File: src/rtl/noc_output_arbiter_if.sv
// noc_output_arbiter_if
// Bundles the requester side (req_*), the link side (out_*), the credit
// return and the status outputs of one router output-port arbiter.
//   slave  : arbiter view (consumes requests and credits, drives link/status)
//   master : requester/link view (the opposite directions)
// With NOC_ARB_STATS_EN defined, grant_cnt (4 x 16-bit packet counters) is added.
interface noc_output_arbiter_if #(
    parameter int WIDTH   = 33,
    parameter int CREDITS = 4
);
    localparam int CW = $clog2(CREDITS + 1);

    logic [3:0]         req_valid;
    logic [4*WIDTH-1:0] req_data;
    logic [3:0]         req_tail;
    logic [3:0]         req_ready;
    logic               out_valid;
    logic [WIDTH-1:0]   out_data;
    logic               out_tail;
    logic               credit_in;
    logic [CW-1:0]      credit_cnt;
    logic [1:0]         grant_id;
    logic               busy;
    logic               err_credit;
`ifdef NOC_ARB_STATS_EN
    logic [4*16-1:0]    grant_cnt;

    modport slave (
        input  req_valid, req_data, req_tail, credit_in,
        output req_ready, out_valid, out_data, out_tail,
               credit_cnt, grant_id, busy, err_credit, grant_cnt
    );
    modport master (
        output req_valid, req_data, req_tail, credit_in,
        input  req_ready, out_valid, out_data, out_tail,
               credit_cnt, grant_id, busy, err_credit, grant_cnt
    );
`else
    modport slave (
        input  req_valid, req_data, req_tail, credit_in,
        output req_ready, out_valid, out_data, out_tail,
               credit_cnt, grant_id, busy, err_credit
    );
    modport master (
        output req_valid, req_data, req_tail, credit_in,
        input  req_ready, out_valid, out_data, out_tail,
               credit_cnt, grant_id, busy, err_credit
    );
`endif
endinterface

File: src/rtl/noc_output_arbiter.sv
// noc_output_arbiter
// Round-robin arbiter sharing one router output port between four input
// switches. A multi-flit packet locks the port until its tail flit; every
// transfer consumes one downstream credit.
// Ports:
//   clk  - rising-edge clock
//   rst  - synchronous active-high reset
//   bus  - noc_output_arbiter_if.slave: req_valid/req_data/req_tail/req_ready,
//          registered out_valid/out_data/out_tail, credit_in, credit_cnt,
//          grant_id, busy, err_credit (+ grant_cnt with NOC_ARB_STATS_EN)
// Optional feature macro: NOC_ARB_STATS_EN (per-requester completed-packet
// counters, 16 bits each, wrapping).
//
// state  | meaning
// IDLE   | round-robin search from ptr over all requesters
// LOCKED | mid-packet; only owner may transfer until its tail flit
module noc_output_arbiter #(
    parameter int WIDTH   = 33,
    parameter int CREDITS = 4
) (
    input  logic                 clk,
    input  logic                 rst,
    noc_output_arbiter_if.slave  bus
);
    localparam int CW = $clog2(CREDITS + 1);
    localparam logic [CW-1:0] CRED_MAX = CW'(CREDITS);

    typedef enum logic {IDLE, LOCKED} state_t;

    state_t           state_q, state_d;
    logic [1:0]       ptr_q, ptr_d;
    logic [1:0]       owner_q, owner_d;
    logic [1:0]       grant_id_q, grant_id_d;
    logic [CW-1:0]    credit_cnt_q, credit_cnt_d;
    logic             out_valid_q, out_valid_d;
    logic [WIDTH-1:0] out_data_q, out_data_d;
    logic             out_tail_q, out_tail_d;
    logic             err_credit_q, err_credit_d;

    logic             cand_found;
    logic [1:0]       cand_idx;
    logic [1:0]       scan_idx;
    logic [1:0]       gnt_idx;
    logic             xfer;
    logic             xfer_tail;
    logic [WIDTH-1:0] xfer_data;

`ifdef NOC_ARB_STATS_EN
    logic [3:0][15:0] grant_cnt_q, grant_cnt_d;
`endif

    // First valid requester starting at ptr, wrapping mod 4.
    always_comb begin
        cand_found = 1'b0;
        cand_idx   = ptr_q;
        scan_idx   = ptr_q;
        for (int k = 0; k < 4; k++) begin
            scan_idx = ptr_q + 2'(k);
            if (!cand_found && bus.req_valid[scan_idx]) begin
                cand_found = 1'b1;
                cand_idx   = scan_idx;
            end
        end
    end

    always_comb begin
        state_d      = state_q;
        ptr_d        = ptr_q;
        owner_d      = owner_q;
        grant_id_d   = grant_id_q;
        credit_cnt_d = credit_cnt_q;
        err_credit_d = err_credit_q;
        out_data_d   = out_data_q;
        out_tail_d   = out_tail_q;
        xfer_data    = '0;

        // credit_in deliberately absent here: a returning credit is usable next cycle.
        gnt_idx = (state_q == LOCKED) ? owner_q : cand_idx;
        xfer    = (credit_cnt_q != '0) &&
                  ((state_q == LOCKED) ? bus.req_valid[owner_q] : cand_found);

        bus.req_ready = 4'b0000;
        if (xfer) bus.req_ready[gnt_idx] = 1'b1;

        for (int i = 0; i < 4; i++) begin
            if (gnt_idx == 2'(i)) xfer_data = bus.req_data[i*WIDTH +: WIDTH];
        end
        xfer_tail = bus.req_tail[gnt_idx];

        out_valid_d = xfer;
        if (xfer) begin
            out_data_d = xfer_data;
            out_tail_d = xfer_tail;
            grant_id_d = gnt_idx;
            case (state_q)
                IDLE: begin
                    if (xfer_tail) begin
                        ptr_d = gnt_idx + 2'd1;
                    end else begin
                        state_d = LOCKED;
                        owner_d = gnt_idx;
                    end
                end
                LOCKED: begin
                    if (xfer_tail) begin
                        state_d = IDLE;
                        ptr_d   = owner_q + 2'd1;
                    end
                end
                default: state_d = IDLE;
            endcase
        end

        if (bus.credit_in && credit_cnt_q == CRED_MAX) err_credit_d = 1'b1;
        case ({xfer, bus.credit_in})
            2'b10:   credit_cnt_d = credit_cnt_q - CW'(1);
            2'b01:   if (credit_cnt_q != CRED_MAX) credit_cnt_d = credit_cnt_q + CW'(1);
            default: credit_cnt_d = credit_cnt_q;
        endcase
    end

`ifdef NOC_ARB_STATS_EN
    always_comb begin
        grant_cnt_d = grant_cnt_q;
        if (xfer && xfer_tail) grant_cnt_d[gnt_idx] = grant_cnt_q[gnt_idx] + 16'd1;
    end
`endif

    always_ff @(posedge clk) begin
        if (rst) begin
            state_q      <= IDLE;
            ptr_q        <= 2'd0;
            owner_q      <= 2'd0;
            grant_id_q   <= 2'd0;
            credit_cnt_q <= CRED_MAX;
            out_valid_q  <= 1'b0;
            out_data_q   <= '0;
            out_tail_q   <= 1'b0;
            err_credit_q <= 1'b0;
        end else begin
            state_q      <= state_d;
            ptr_q        <= ptr_d;
            owner_q      <= owner_d;
            grant_id_q   <= grant_id_d;
            credit_cnt_q <= credit_cnt_d;
            out_valid_q  <= out_valid_d;
            out_data_q   <= out_data_d;
            out_tail_q   <= out_tail_d;
            err_credit_q <= err_credit_d;
        end
    end

`ifdef NOC_ARB_STATS_EN
    always_ff @(posedge clk) begin
        if (rst) grant_cnt_q <= '0;
        else     grant_cnt_q <= grant_cnt_d;
    end
    assign bus.grant_cnt = grant_cnt_q;
`endif

    assign bus.out_valid  = out_valid_q;
    assign bus.out_data   = out_data_q;
    assign bus.out_tail   = out_tail_q;
    assign bus.credit_cnt = credit_cnt_q;
    assign bus.grant_id   = grant_id_q;
    assign bus.busy       = (state_q == LOCKED);
    assign bus.err_credit = err_credit_q;

endmodule

File: src/flat_wrapper.sv
// flat-port wrapper written by rule: the top's interface ports become plain ports
module noc_output_arbiter_flat 
#(
    parameter int WIDTH   = 33,
    parameter int CREDITS = 4
)
  (clk, rst, bus_req_valid, bus_req_data, bus_req_tail, bus_credit_in, bus_req_ready, bus_out_valid, bus_out_data, bus_out_tail, bus_credit_cnt, bus_grant_id, bus_busy, bus_err_credit);
  noc_output_arbiter_if #(.WIDTH(WIDTH), .CREDITS(CREDITS)) bus_i ();
  input  logic clk;
  input  logic rst;
  input wire logic [$bits(bus_i.req_valid)-1:0] bus_req_valid;
  input wire logic [$bits(bus_i.req_data)-1:0] bus_req_data;
  input wire logic [$bits(bus_i.req_tail)-1:0] bus_req_tail;
  input wire logic [$bits(bus_i.credit_in)-1:0] bus_credit_in;
  output wire logic [$bits(bus_i.req_ready)-1:0] bus_req_ready;
  output wire logic [$bits(bus_i.out_valid)-1:0] bus_out_valid;
  output wire logic [$bits(bus_i.out_data)-1:0] bus_out_data;
  output wire logic [$bits(bus_i.out_tail)-1:0] bus_out_tail;
  output wire logic [$bits(bus_i.credit_cnt)-1:0] bus_credit_cnt;
  output wire logic [$bits(bus_i.grant_id)-1:0] bus_grant_id;
  output wire logic [$bits(bus_i.busy)-1:0] bus_busy;
  output wire logic [$bits(bus_i.err_credit)-1:0] bus_err_credit;
  assign bus_i.req_valid = bus_req_valid;
  assign bus_i.req_data = bus_req_data;
  assign bus_i.req_tail = bus_req_tail;
  assign bus_i.credit_in = bus_credit_in;
  assign bus_req_ready = bus_i.req_ready;
  assign bus_out_valid = bus_i.out_valid;
  assign bus_out_data = bus_i.out_data;
  assign bus_out_tail = bus_i.out_tail;
  assign bus_credit_cnt = bus_i.credit_cnt;
  assign bus_grant_id = bus_i.grant_id;
  assign bus_busy = bus_i.busy;
  assign bus_err_credit = bus_i.err_credit;
  noc_output_arbiter #(.WIDTH(WIDTH), .CREDITS(CREDITS)) u_core (.clk(clk), .rst(rst), .bus(bus_i));
endmodule
File: config.mk
export PLATFORM = asap7
export DESIGN_NAME = noc_output_arbiter_flat
export DESIGN_NICKNAME = d
export VERILOG_FILES = /design/src/rtl/noc_output_arbiter_if.sv /design/src/rtl/noc_output_arbiter.sv /design/src/flat_wrapper.sv
export SDC_FILE = /design/constraint.sdc
export NUM_CORES = 1
export LEC_CHECK = 0
export BUFFER_PORTS_ARGS = -buffer_cell BUFx3_ASAP7_75t_R
export CAP_MARGIN = 20
export CORE_MARGIN = 2
export CORE_UTILIZATION = 45
export CORNER = TC
export DETAILED_ROUTE_END_ITERATION = 8
export PLACE_DENSITY = 0.87
export SKIP_CTS_REPAIR_TIMING = 1
export SYNTH_ARGS = -nofsm -noshare
export SYNTH_HDL_FRONTEND = slang
export SYNTH_SLANG_ARGS = --single-unit
File: constraint.sdc
# times in ps, capacitances in fF
create_clock -name clk -period 630 [get_ports clk]
set_input_delay 63 -clock clk [delete_from_list [all_inputs] [get_ports clk]]
set_output_delay 63 -clock clk [all_outputs]
set_load 1 [all_outputs]
# Word level (Yosys, flattened, before mapping)

Index checks and enable logic that the tools add are counted.

Input port bits: 143
Output and inout bits: 46
Register bits: 46
Logic and storage cells: 84

Add/sub/neg operators: 7
Multiplexer cells: 34
Equality and inequality tests: 10
$lt $le $gt $ge: 7
Bitwise logic cells: 2
Reductions and logical operators: 15

Operators with widths:

| cell                                                                          | number |
|---|---|
| 33-bit two-way mux                                                            | 4 |
| 2-bit by 3-bit less-than comparator with 1-bit output (second input constant) | 6 |
| 1-bit two-way mux                                                             | 13 |
| 1-bit binary-select mux with 2-bit select                                     | 6 |
| 2-bit two-way mux                                                             | 6 |
| 2-bit by 1-bit adder with 2-bit output (second input constant)                | 3 |
| 2-bit equality test (second input constant)                                   | 3 |
| 1-bit logical AND                                                             | 6 |
| 3-bit one-hot mux with 2 select lines                                         | 1 |
| 3-bit AND reduction                                                           | 2 |
| 2-bit adder (second input constant)                                           | 2 |
| 2-bit by 1-bit equality test with 1-bit output (second input constant)        | 2 |
| 4-bit two-way mux                                                             | 1 |
| 2-bit by 1-bit != test with 1-bit output (second input constant)              | 2 |
| 2-bit one-hot mux with 2 select lines                                         | 1 |
| 3-bit by 1-bit adder with 3-bit output (second input constant)                | 1 |
| 3-bit equality test (second input constant)                                   | 1 |
| 1-bit zero test                                                               | 3 |
| 3-bit two-way mux                                                             | 1 |
| 3-bit != test (second input constant)                                         | 1 |
| 3-bit nonzero test                                                            | 1 |
| 3-bit by 1-bit subtractor with 3-bit output (second input constant)           | 1 |
| 1-bit demux with 2-bit select                                                 | 1 |
| 2-bit by 1-bit >= comparator with 1-bit output (second input constant)        | 1 |
| other kinds (5)                                                               | 6 |

# Longest topological paths before layout

Gate-level depths: netlist of the first run.

Depth after elaboration: 18
Mapped depth: 10
Gate-level depth less buffers: 7

# Worst setup path after synthesis of the first run

Ideal clock, no wire load.

Kind: input to output
From: in bus_req_valid[2]
To: out bus_req_ready[0]
Slack: 268.9 ps
Path buffers: 2
Arrival time: 298.1 ps
Data required time: 567.0 ps
Cell stages on the path: 8
Cells stage by stage: BUFx2 > OR2x2 > OA211x2 > AO21x1 > AO211x2 > AND2x2 > BUFx2 > AND2x2

Word-level cells in the longest chain between the ends: 18
Elaborated cells between the ends (all ways): 32
Those cells by class: order compare (2); mux (22); reduce/logical (8)

Ends and longest elaborated chain:

| what                                                                                                                                                 | RTL line                 | text |
|---|---|---|
| from (decl)                                                                                                                                          | flat_wrapper.sv:11       | `input wire logic [$bits(bus_i.req_valid)-1:0] bus_req_valid;` |
| 1-bit binary-select mux with 2-bit select                                                                                                            | noc_output_arbiter.sv:59 | `if (!cand_found && bus.req_valid[scan_idx]) begin` |
| 1-bit two-way mux (implied by the code)                                                                                                              | noc_output_arbiter.sv:59 |  |
| 1-bit two-way mux                                                                                                                                    | noc_output_arbiter.sv:59 |  |
| 1-bit zero test                                                                                                                                      | noc_output_arbiter.sv:59 |  |
| 1-bit logical AND                                                                                                                                    | noc_output_arbiter.sv:59 |  |
| 1-bit two-way mux                                                                                                                                    | noc_output_arbiter.sv:59 |  |
| 1-bit zero test                                                                                                                                      | noc_output_arbiter.sv:59 |  |
| 1-bit logical AND                                                                                                                                    | noc_output_arbiter.sv:59 |  |
| [... 2 more ...]                                                                                                                                     | n/a                      |  |
| 1-bit logical AND                                                                                                                                    | noc_output_arbiter.sv:59 |  |
| 2-bit two-way mux                                                                                                                                    | noc_output_arbiter.sv:59 |  |
| 2-bit two-way mux                                                                                                                                    | noc_output_arbiter.sv:78 | `gnt_idx = (state_q == LOCKED) ? owner_q : cand_idx;` |
| 2-bit by 3-bit less-than comparator with 1-bit output (implied by the code) / 2-bit by 1-bit >= comparator with 1-bit output (equally long branches) | noc_output_arbiter.sv:83 | `if (xfer) bus.req_ready[gnt_idx] = 1'b1;` |
| 1-bit logical AND (implied by the code)                                                                                                              | noc_output_arbiter.sv:83 |  |
| 1-bit two-way mux (implied by the code)                                                                                                              | noc_output_arbiter.sv:83 |  |
| 1-bit demux with 2-bit select                                                                                                                        | noc_output_arbiter.sv:83 |  |
| 4-bit two-way mux (*)                                                                                                                                | noc_output_arbiter.sv:83 |  |
| to (decl)                                                                                                                                            | flat_wrapper.sv:15       | `output wire logic [$bits(bus_i.req_ready)-1:0] bus_req_ready;` |

Every way passes the cells marked *; elsewhere a longest branch is shown, timed or not. The select of a mux whose other input is x is not followed.

# Worst setup path after layout of the first run

From: reg u_core.ptr_q[1]
To: out bus_req_ready[0]

Word-level cells in the longest chain between the ends: 18
Elaborated cells between the ends (all ways): 33
Those cells by class: add/sub (3); order compare (2); mux (20); reduce/logical (8)

Ends and longest elaborated chain:

| what                                                                            | RTL line                  | text |
|---|---|---|
| from (decl)                                                                     | noc_output_arbiter.sv:31  | `logic [1:0] ptr_q, ptr_d;` |
| from (signal assigned)                                                          | noc_output_arbiter.sv:142 | `ptr_q <= ptr_d;` |
| branches (longest 17 deep; another with 2-bit by 1-bit adder with 2-bit output) | n/a                       |  |
| 4-bit two-way mux (*)                                                           | noc_output_arbiter.sv:83  |  |

Every way passes the cells marked *. The select of a mux whose other input is x is not followed.

==> results of run 1 <==
-- worst min-delay path by stage --
stage                     endpoint  cells past startpoint                 from  slack, ps
3_5_place_dp   u_core.bus.out_tail                      2  u_core.bus.out_tail         68
4_1_cts        u_core.bus.out_tail                      2                  rst         12
3_3_place_gp     u_core.owner_q[1]                      1    u_core.owner_q[1]         68
6_report       u_core.bus.out_tail                      2                  rst         13
5_1_grt        u_core.bus.out_tail                      2                  rst         13
2_1_floorplan    u_core.owner_q[1]                      1    u_core.owner_q[1]         64
-- through the flow --
stage | setup WS [ps] | cell area, sq um | power [mW]
6_report | 104 | 65.8 | 0.665
5_1_grt | 95.3 | 65.8 | 0.690
4_1_cts | 119 | 65.8 | 0.667
3_5_place_dp | 187 | 65.1 | 0.623
3_3_place_gp | 191 | 65.1 | 0.618
2_1_floorplan | 269 | 49.7 | 0.546
-- logic make-up after synthesis --
family / Yosys count
AND/OR/NAND/NOR: 84
buffers and inverters: 83
AO/OA/AOI/OAI: 179
flip-flops: 46
-- power groups by stage --
stage	Combinational [mW]	Clock, mW	Sequential, mW
after global placement	0.447	0	0.172
after global routing	0.471	0.0496	0.169
final	0.451	0.0470	0.167
after floorplan	0.380	0	0.166
after CTS	0.452	0.0474	0.167
after detailed placement	0.451	0	0.172
-- critical path: stages, from the launching register on --
cell,delay [ps]
DFFHQNx1,89
OR3x1,39
OA211x2,44
OA21x2,80
AND2x2,76
AND2x2,34
BUFx3,19
-- final cells by class --
type,instances,area (sq um)
fill,595,41.1
sequential,46,13.4
multi-input combinational,263,30.6
clock buffer,6,0.569
inverter,49,2.16
clock inverter,2,0.190
tap,76,2.22
timing repair buffer,191,16.7
-- flip-flops by register name, summed over array words and instances (netlist names) --
signal and count:
u_core.bus.busy 1, u_core.bus.credit_cnt 3, u_core.bus.err_credit 1, u_core.bus.grant_id 2, u_core.bus.out_data 33, u_core.bus.out_tail 1
u_core.bus.out_valid 1, u_core.owner_q 2, u_core.ptr_q 2
-- routing by layer --
layer	share of wire, %	vias up
M7	0	-
M6	0	0
M5	15	0
M4	11	150
M3	43	399
M2	31	2391
M1	-	1755
-- layout by cell type (no fill, tap or decap), types with 2 or more instances in the layout --
cell	n
OAI21x1	3
NAND2x1	9
AO222x2	33
AO21x1	45
OR5x1	2
OR3x1	6
BUFx3	191
INVx1	48
AOI21x1	2
AO221x1	2
AND4x1	5
DFFHQNx1	46
AOI211x1	3
AND3x1	3
OAI22x1	2
NOR2x1	5
AND2x4	31
BUFx2	5
NOR3x1	2
AND2x2	15
OA21x2	75
OA211x2	7
AOI221x1	2
OR4x1	2
OR2x2	4
-- Yosys cell counts (all sizes together), types with 3 or more instances --
cell type | n | area [sq um]
BUF | 34 | 3.53
OA21 | 75 | 7.65
OR3 | 6 | 0.525
OR2 | 4 | 0.350
AND3 | 3 | 0.262
DFFHQN | 46 | 13.4
INV | 49 | 2.16
AND4 | 5 | 0.510
NOR2 | 5 | 0.437
AO222 | 33 | 5.77
NAND2 | 9 | 0.787
OA211 | 7 | 0.816
AOI211 | 3 | 0.525
OAI21 | 3 | 0.350
AO21 | 45 | 3.94
AND2 | 46 | 5.83
==> results_dict.tcl, run 1 <==
set metrics [dict create \
    synth_area_sq_um 49.7 \
    tns_ps 0 \
    yosysSeqAreaShare_pct 27.0 \
    synth_compound_area_share_pct 42.5 \
    clk_pin_slew_ps 48 \
    yosys_register_bits 46 \
    syn_inst 392 \
    vias 4695 \
    finalCritPeriodShare_pct 83.5 \
    critPathKind "reg -> out" \
    diodes 0 \
    drc 0 \
    grt_pass1_vias 4396 \
    first_pass_iters 4 \
    r2r_setup_slack_ps 197 \
    grt.m4_usage_pct 2.80 \
    wl_m2_microns 499 \
    outcome "finished clean" \
    synth_nets 535 \
    drt-total-wl_microns 1630 \
    p_int_mw 0.415 \
    io_buffers 188 \
    worstPathRequired_ps 567 \
    worstSetupEndpoint "bus_req_ready[0]" \
    yosys_warnings 1 \
    ys.flop_type "DFFHQNx1" \
    clock_skew_ps 7.36 \
    clkPwrFrac_pct 7.1 \
    r2r_end "u_core.bus.out_data[22]" \
    startpoint "u_core.ptr_q[1]" \
    postSynth.asyncResetShare_pct 0 \
    avgSynthCellArea_sq_um 0.127 \
    root_buffer "BUFx2" \
    synth_comb_area_leader "compound AO/OA/AOI/OAI gates" \
    grt_overflow 0 \
    rsz0062_at_grt "no" \
    post_synth_xor_area_fraction_pct 0 \
    yosys.area_share.simple_pct 19.0 \
    drv_cap 0 \
    tightest_slew_ps 209 \
    row_count 38 \
    finalMaxSlewViolations 0 \
    sequentialPowerShare_pct 25.2 \
    start_util_pct 46.5 \
    cts_tree "done" \
    m2_usage_pct 16.8 \
    wl_per_cell_microns 2.57 \
    ys_types 34 \
    coreArea_sq_um 107 \
    p_comb_share_pct 67.8 \
    clock-sinks 46 \
    drive_above_1_share_pct 66.1 \
    rr_worst_depth 6 \
    die-area_sq_um 210 \
    timing.fmax_ghz 1.90 \
    final-setup-viol-count 0 \
    fp.dieW_microns 14.5 \
    cp_max_fo 35 \
    postLayoutCoreUtil_pct 61.6 \
    ctsHtreeMaxLevel 2 \
    post-place-cells 625 \
    startpoint_type "flip-flop" \
    hpwl_microns 1320 \
    grt_max_degree 46 \
    drt_iter0_drc 121 \
    syn2layout_area_growth_pct 32.5 \
    r2r-start "u_core.ptr_q[1]" \
    clk_latency_ps 58 \
    cp.arrival_ps 463 \
    p_sw_mw 0.250 \
    ios 189 \
    fin_cells 633 \
    timing.final.crit_period_ps 526 \
    top_usage_layer "M2" \
    place_congestion 0.560 \
    maxSlewHeadroom_pct 34.7 \
    p_leak_nw 60.2 \
    cts_buffer_depth 2 \
    fin_nets 699 \
    worstHoldPathType "in -> reg" \
    cts_buffers 5 \
    power_density_nw_per_um2 10100 \
    m4WireLength_microns 177 \
    cp-end-kind "output port" \
    grt_use_m3_pct 16.1 \
    grt_usage_pct 8.80 \
    p_sw_share_pct 37.7 \
    grt_pass1_wl_microns 2360 \
    yosys.area_share.adder_pct 0 \
    ant_nets 0 \
    wl_m3_microns 700 \
    die_height_microns 14.5 \
    hold_violations 0 \
    viasPerCell 7.42 \
    holdWs_ps 13.2 \
    vdd_drop_max_mv 3.48 \
]
Power figures use the tool's default switching activity.
==> run 2, diff against run 1 <==
clock period = 545 ps   (was 630 ps; I/O delays follow)
==> run 2 against run 1 <==
Global-route usage rose by 0.14 points. Setup slack got worse by 45 ps. Core utilization did not move. Clock skew fell by 1.9 ps. Highest routed layer unchanged. Clock-buffer cell count rose by 1. Sequential share of layout area did not move. Wire length rose by 0.18%. Cell area did not move. Via count fell by 2.3%.
==> results_dict.tcl, run 2 (synthesis gave the netlist of run 1 again) <==
set metrics [dict create \
    ant_nets 0 \
    grt_pass1_vias 4375 \
    fin_nets 701 \
    coreArea_sq_um 107 \
    finalCritPeriodShare_pct 89.1 \
    tightest_slew_ps 144 \
    tns_ps 0 \
    clock-sinks 46 \
    critPathKind "reg -> out" \
    maxSlewHeadroom_pct 55.1 \
    timing.final.crit_period_ps 485 \
    vdd_drop_max_mv 3.93 \
    postPlaceCellArea_sq_um 65.3 \
    first_pass_iters 4 \
    slowest_delay_ps 89 \
    wl_per_cell_microns 2.56 \
    crit_family "simple AND/OR/NAND/NOR gates" \
    cp_max_fo 20 \
    die_height_microns 14.5 \
    slowest_stage "DFFHQNx1" \
    cts_buffer_depth 2 \
    ios 189 \
    final_common_cell "BUFx3" \
    hpwl_microns 1350 \
    largest_register_ff_count 33 \
    worstHoldPathType "in -> reg" \
    grt_overflow 0 \
    cp-end-kind "output port" \
    clk_pin_slew_ps 42 \
    cp_cell_sequence "INVx1 > AO221x1 > AOI221x1 > NOR2x1 > AND2x2 > AND2x2 > BUFx3" \
    grt_usage_pct 8.94 \
    p_total_mw 0.763 \
    worstPathRequired_ps 491 \
    ctsHtreeMaxLevel 2 \
    power_density_nw_per_um2 11600 \
    final-setup-viol-count 0 \
    finalMaxSlewViolations 0 \
    rsz0062_at_grt "no" \
    startpoint_type "flip-flop" \
    timing.fmax_ghz 2.06 \
    fp.dieW_microns 14.5 \
    timing.critical_path.buf_inv 2 \
    clock_skew_ps 5.44 \
    grt_pass1_wl_microns 2380 \
    die-area_sq_um 210 \
    place_congestion 0.567 \
    drc 0 \
    drt-total-wl_microns 1630 \
    vias 4586 \
    start_util_pct 46.5 \
    layout_common_cells "BUFx3 (193), OA21x2 (75), INVx1 (48)" \
    cts_tree "done" \
    drive_above_1_share_pct 66.2 \
    cpMostUsedCell "AND2x2" \
    syn2layout_area_growth_pct 32.5 \
    cts_buffers 5 \
    io_buffers 188 \
    viasPerCell 7.22 \
    outcome "finished clean" \
    design_area_sq_um 65.8 \
    drv_cap 0 \
    hold_violations 0 \
    cp.arrival_ps 431 \
    drt_iter0_drc 108 \
    p_leak_nw 60.1 \
    row_count 38 \
    clk_latency_ps 57 \
    root_buffer "BUFx2" \
    r2r_setup_slack_ps 131 \
    grt_max_degree 32 \
    diodes 0 \
]
-- run 2: changes by cell type in the layout (fill, tap and decap cells not counted) --
cell and change:
BUFx2 +2, INVx6 -1, BUFx3 +2, BUFx10 -1
-- run 2: through the flow --
stage / setup slack (ps) / hold WS (ps) / utilization [%] / instances
after floorplan: 201 / 64.2 / - / 392
after global placement: 138 / 66.3 / 61.0 / 627
after detailed placement: 130 / 66.2 / 61.0 / 627
after CTS: 60.1 / 5.45 / 61.6 / 635
after global routing: 40.6 / 3.35 / 61.6 / 635
final: 59.5 / 5.47 / 61.6 / 635
-- run 2: report_power, final --
part	internal [mW]	switching (mW)
Combinational	0.288	0.235
Clock	0.0137	0.0327
Sequential	0.172	0.0216
-- run 2: final timing paths --
kind,endpoint,cells past startpoint,start
worst min register to register,u_core.bus.out_tail,2,u_core.bus.out_tail
worst max register to register,u_core.owner_q[0],8,u_core.ptr_q[0]
worst max-delay path,bus_req_ready[0],7,u_core.ptr_q[1]
worst min-delay path,u_core.bus.out_tail,2,rst
-- run 2: routing by layer --
metal	GRT usage [%]	routed length, microns
M4	2.93	158
M5	7.55	233
M7	0	0
M6	0	0
M3	16.6	716
M2	17.2	519
-- run 2: layout make-up --
cell class	instances	area [sq um]
clock buffer	7	0.510
clock inverter	1	0.0729
fill	593	41.1
inverter	49	2.16
multi-input combinational	263	30.6
sequential	46	13.4
tap	76	2.22
timing repair buffer	193	16.9
==> run 3, diff against run 2 <==
REMOVE_ABC_BUFFERS = 1   (was default)
==> run 3 against run 2 <==
Hold slack improved by 4.9 ps. Register-to-register slack lost 6 ps. Largest power group unchanged. Sequential cell count unchanged. Non-clock buffer count is the same. Largest cell class unchanged. Cell count did not move. Critical path depth is the same. Critical endpoint unchanged. Combinational power fell by 0.8%. Setup slack better by 5.0 ps. Cell area is 0.27% higher. Clock-buffer cell count increased by 1. Sequential share of layout area down 0.054 points.
==> results_dict.tcl, run 3 (synthesis gave the netlist of run 1 again) <==
set metrics [dict create \
    outcome "finished clean" \
    drt_iter0_drc 90 \
    finalCritPeriodShare_pct 88.2 \
    die-area_sq_um 210 \
    cp.arrival_ps 426 \
    p_leak_nw 60.4 \
    clock_skew_ps 4.62 \
    postPlaceCellArea_sq_um 65.3 \
    grt_pass1_wl_microns 2290 \
    power_density_nw_per_um2 11600 \
    critPathKind "reg -> out" \
    maxSlewHeadroom_pct 54.2 \
    tns_ps 0 \
    ios 189 \
    cp_max_fo 20 \
    final-setup-viol-count 0 \
    row_count 38 \
    grt_overflow 0 \
    design_area_sq_um 66.0 \
    startpoint "u_core.ptr_q[1]" \
    cts_tree "done" \
    p_total_mw 0.767 \
    slowest_delay_ps 89 \
    timing.fmax_ghz 2.08 \
    fp.dieW_microns 14.5 \
    timing.final.crit_period_ps 480 \
    r2r_setup_slack_ps 125 \
    cts_buffers 5 \
    clk_pin_slew_ps 39 \
    vias 4565 \
    drv_cap 0 \
    drc 0 \
    die_height_microns 14.5 \
    grt_usage_pct 8.39 \
    start_util_pct 46.5 \
    syn2layout_area_growth_pct 32.9 \
    clock-sinks 46 \
    place_congestion 0.569 \
    startpoint_type "flip-flop" \
    tightest_slew_ps 146 \
    io_buffers 188 \
    fin_nets 701 \
    largest_register_ff_count 33 \
    coreArea_sq_um 107 \
    layout_common_cells "BUFx3 (193), OA21x2 (75), INVx1 (48)" \
    first_pass_iters 3 \
    wl_per_cell_microns 2.39 \
    final_common_cell "BUFx3" \
    worstPathRequired_ps 491 \
    viasPerCell 7.19 \
    cp_cell_sequence "INVx1 > AO221x1 > AOI221x1 > NOR2x1 > AND2x2 > AND2x2 > BUFx3" \
    grt_max_degree 32 \
    hold_violations 0 \
    clk_latency_ps 56 \
    ctsHtreeMaxLevel 2 \
    cp-end-kind "output port" \
    slowest_stage "DFFHQNx1" \
    r2r-start "u_core.ptr_q[1]" \
    cts_buffer_depth 2 \
    worstSetupEndpoint "bus_req_ready[0]" \
    finalMaxSlewViolations 0 \
    root_buffer "BUFx2" \
    diodes 0 \
    vdd_drop_max_mv 4.68 \
    rr_worst_depth 8 \
    drive_above_1_share_pct 66.2 \
    drt-total-wl_microns 1520 \
    grt_pass1_vias 4460 \
    worstHoldPathType "in -> reg" \
    cpMostUsedCell "AND2x2" \
    ant_nets 0 \
    rsz0062_at_grt "no" \
    hpwl_microns 1250 \
    worstHoldStart "rst" \
    r2r_end "u_core.bus.busy" \
]
[run 3: how the worst min path moves through the flow]
stage                     depth (start not counted)  slack [ps]               endpoint
after global placement                            1          68      u_core.owner_q[1]
after global routing                              2           5    u_core.bus.out_tail
after CTS                                         2           8    u_core.bus.out_tail
final                                             2          10    u_core.bus.out_tail
after detailed placement                          2          68  u_core.bus.err_credit
after floorplan                                   1          49    u_core.bus.out_tail
[run 3: per-stage QoR]
stage	utilization, %	hold WS (ps)	instances	setup WS [ps]
3_3_place_gp	61.0	68.3	627	139
3_5_place_dp	61.0	68.3	627	128
4_1_cts	61.7	8.20	635	65.4
2_1_floorplan	-	49.2	358	141
5_1_grt	61.7	5.40	635	42.7
6_report	61.7	10.4	635	64.6
[run 3: power by group]
group | internal, mW | total [mW] | switching (mW)
logic | 0.288 | 0.519 | 0.231
clock network | 0.0221 | 0.0537 | 0.0315
registers | 0.172 | 0.194 | 0.0219
total | 0.482 | 0.767 | 0.285
[run 3: area by class of cell]
class	instances	area [sq um]
Tap cell	76	2.22
Fill cell	577	40.9
Inverter	49	2.16
Timing Repair Buffer	193	16.9
Sequential cell	46	13.4
Clock buffer	8	0.758
Multi-Input combinational cell	263	30.6
[run 3: critical path: cells and delay by family, from the launching register on]
family | cells | cell delay [ps]
DFF | 1 | 89
buffers and inverters | 2 | 43
and+or+nand+nor | 3 | 164
AOI/OAI and AO/OA | 2 | 69
[run 3: layer usage]
metal,track usage [%],wire [microns],vias up
M7,0,0,-
M6,0,0,0
M5,5.41,151,2
M4,6.76,262,101
M3,14.7,619,350
M2,15.0,486,2353
M1,-,-,1759
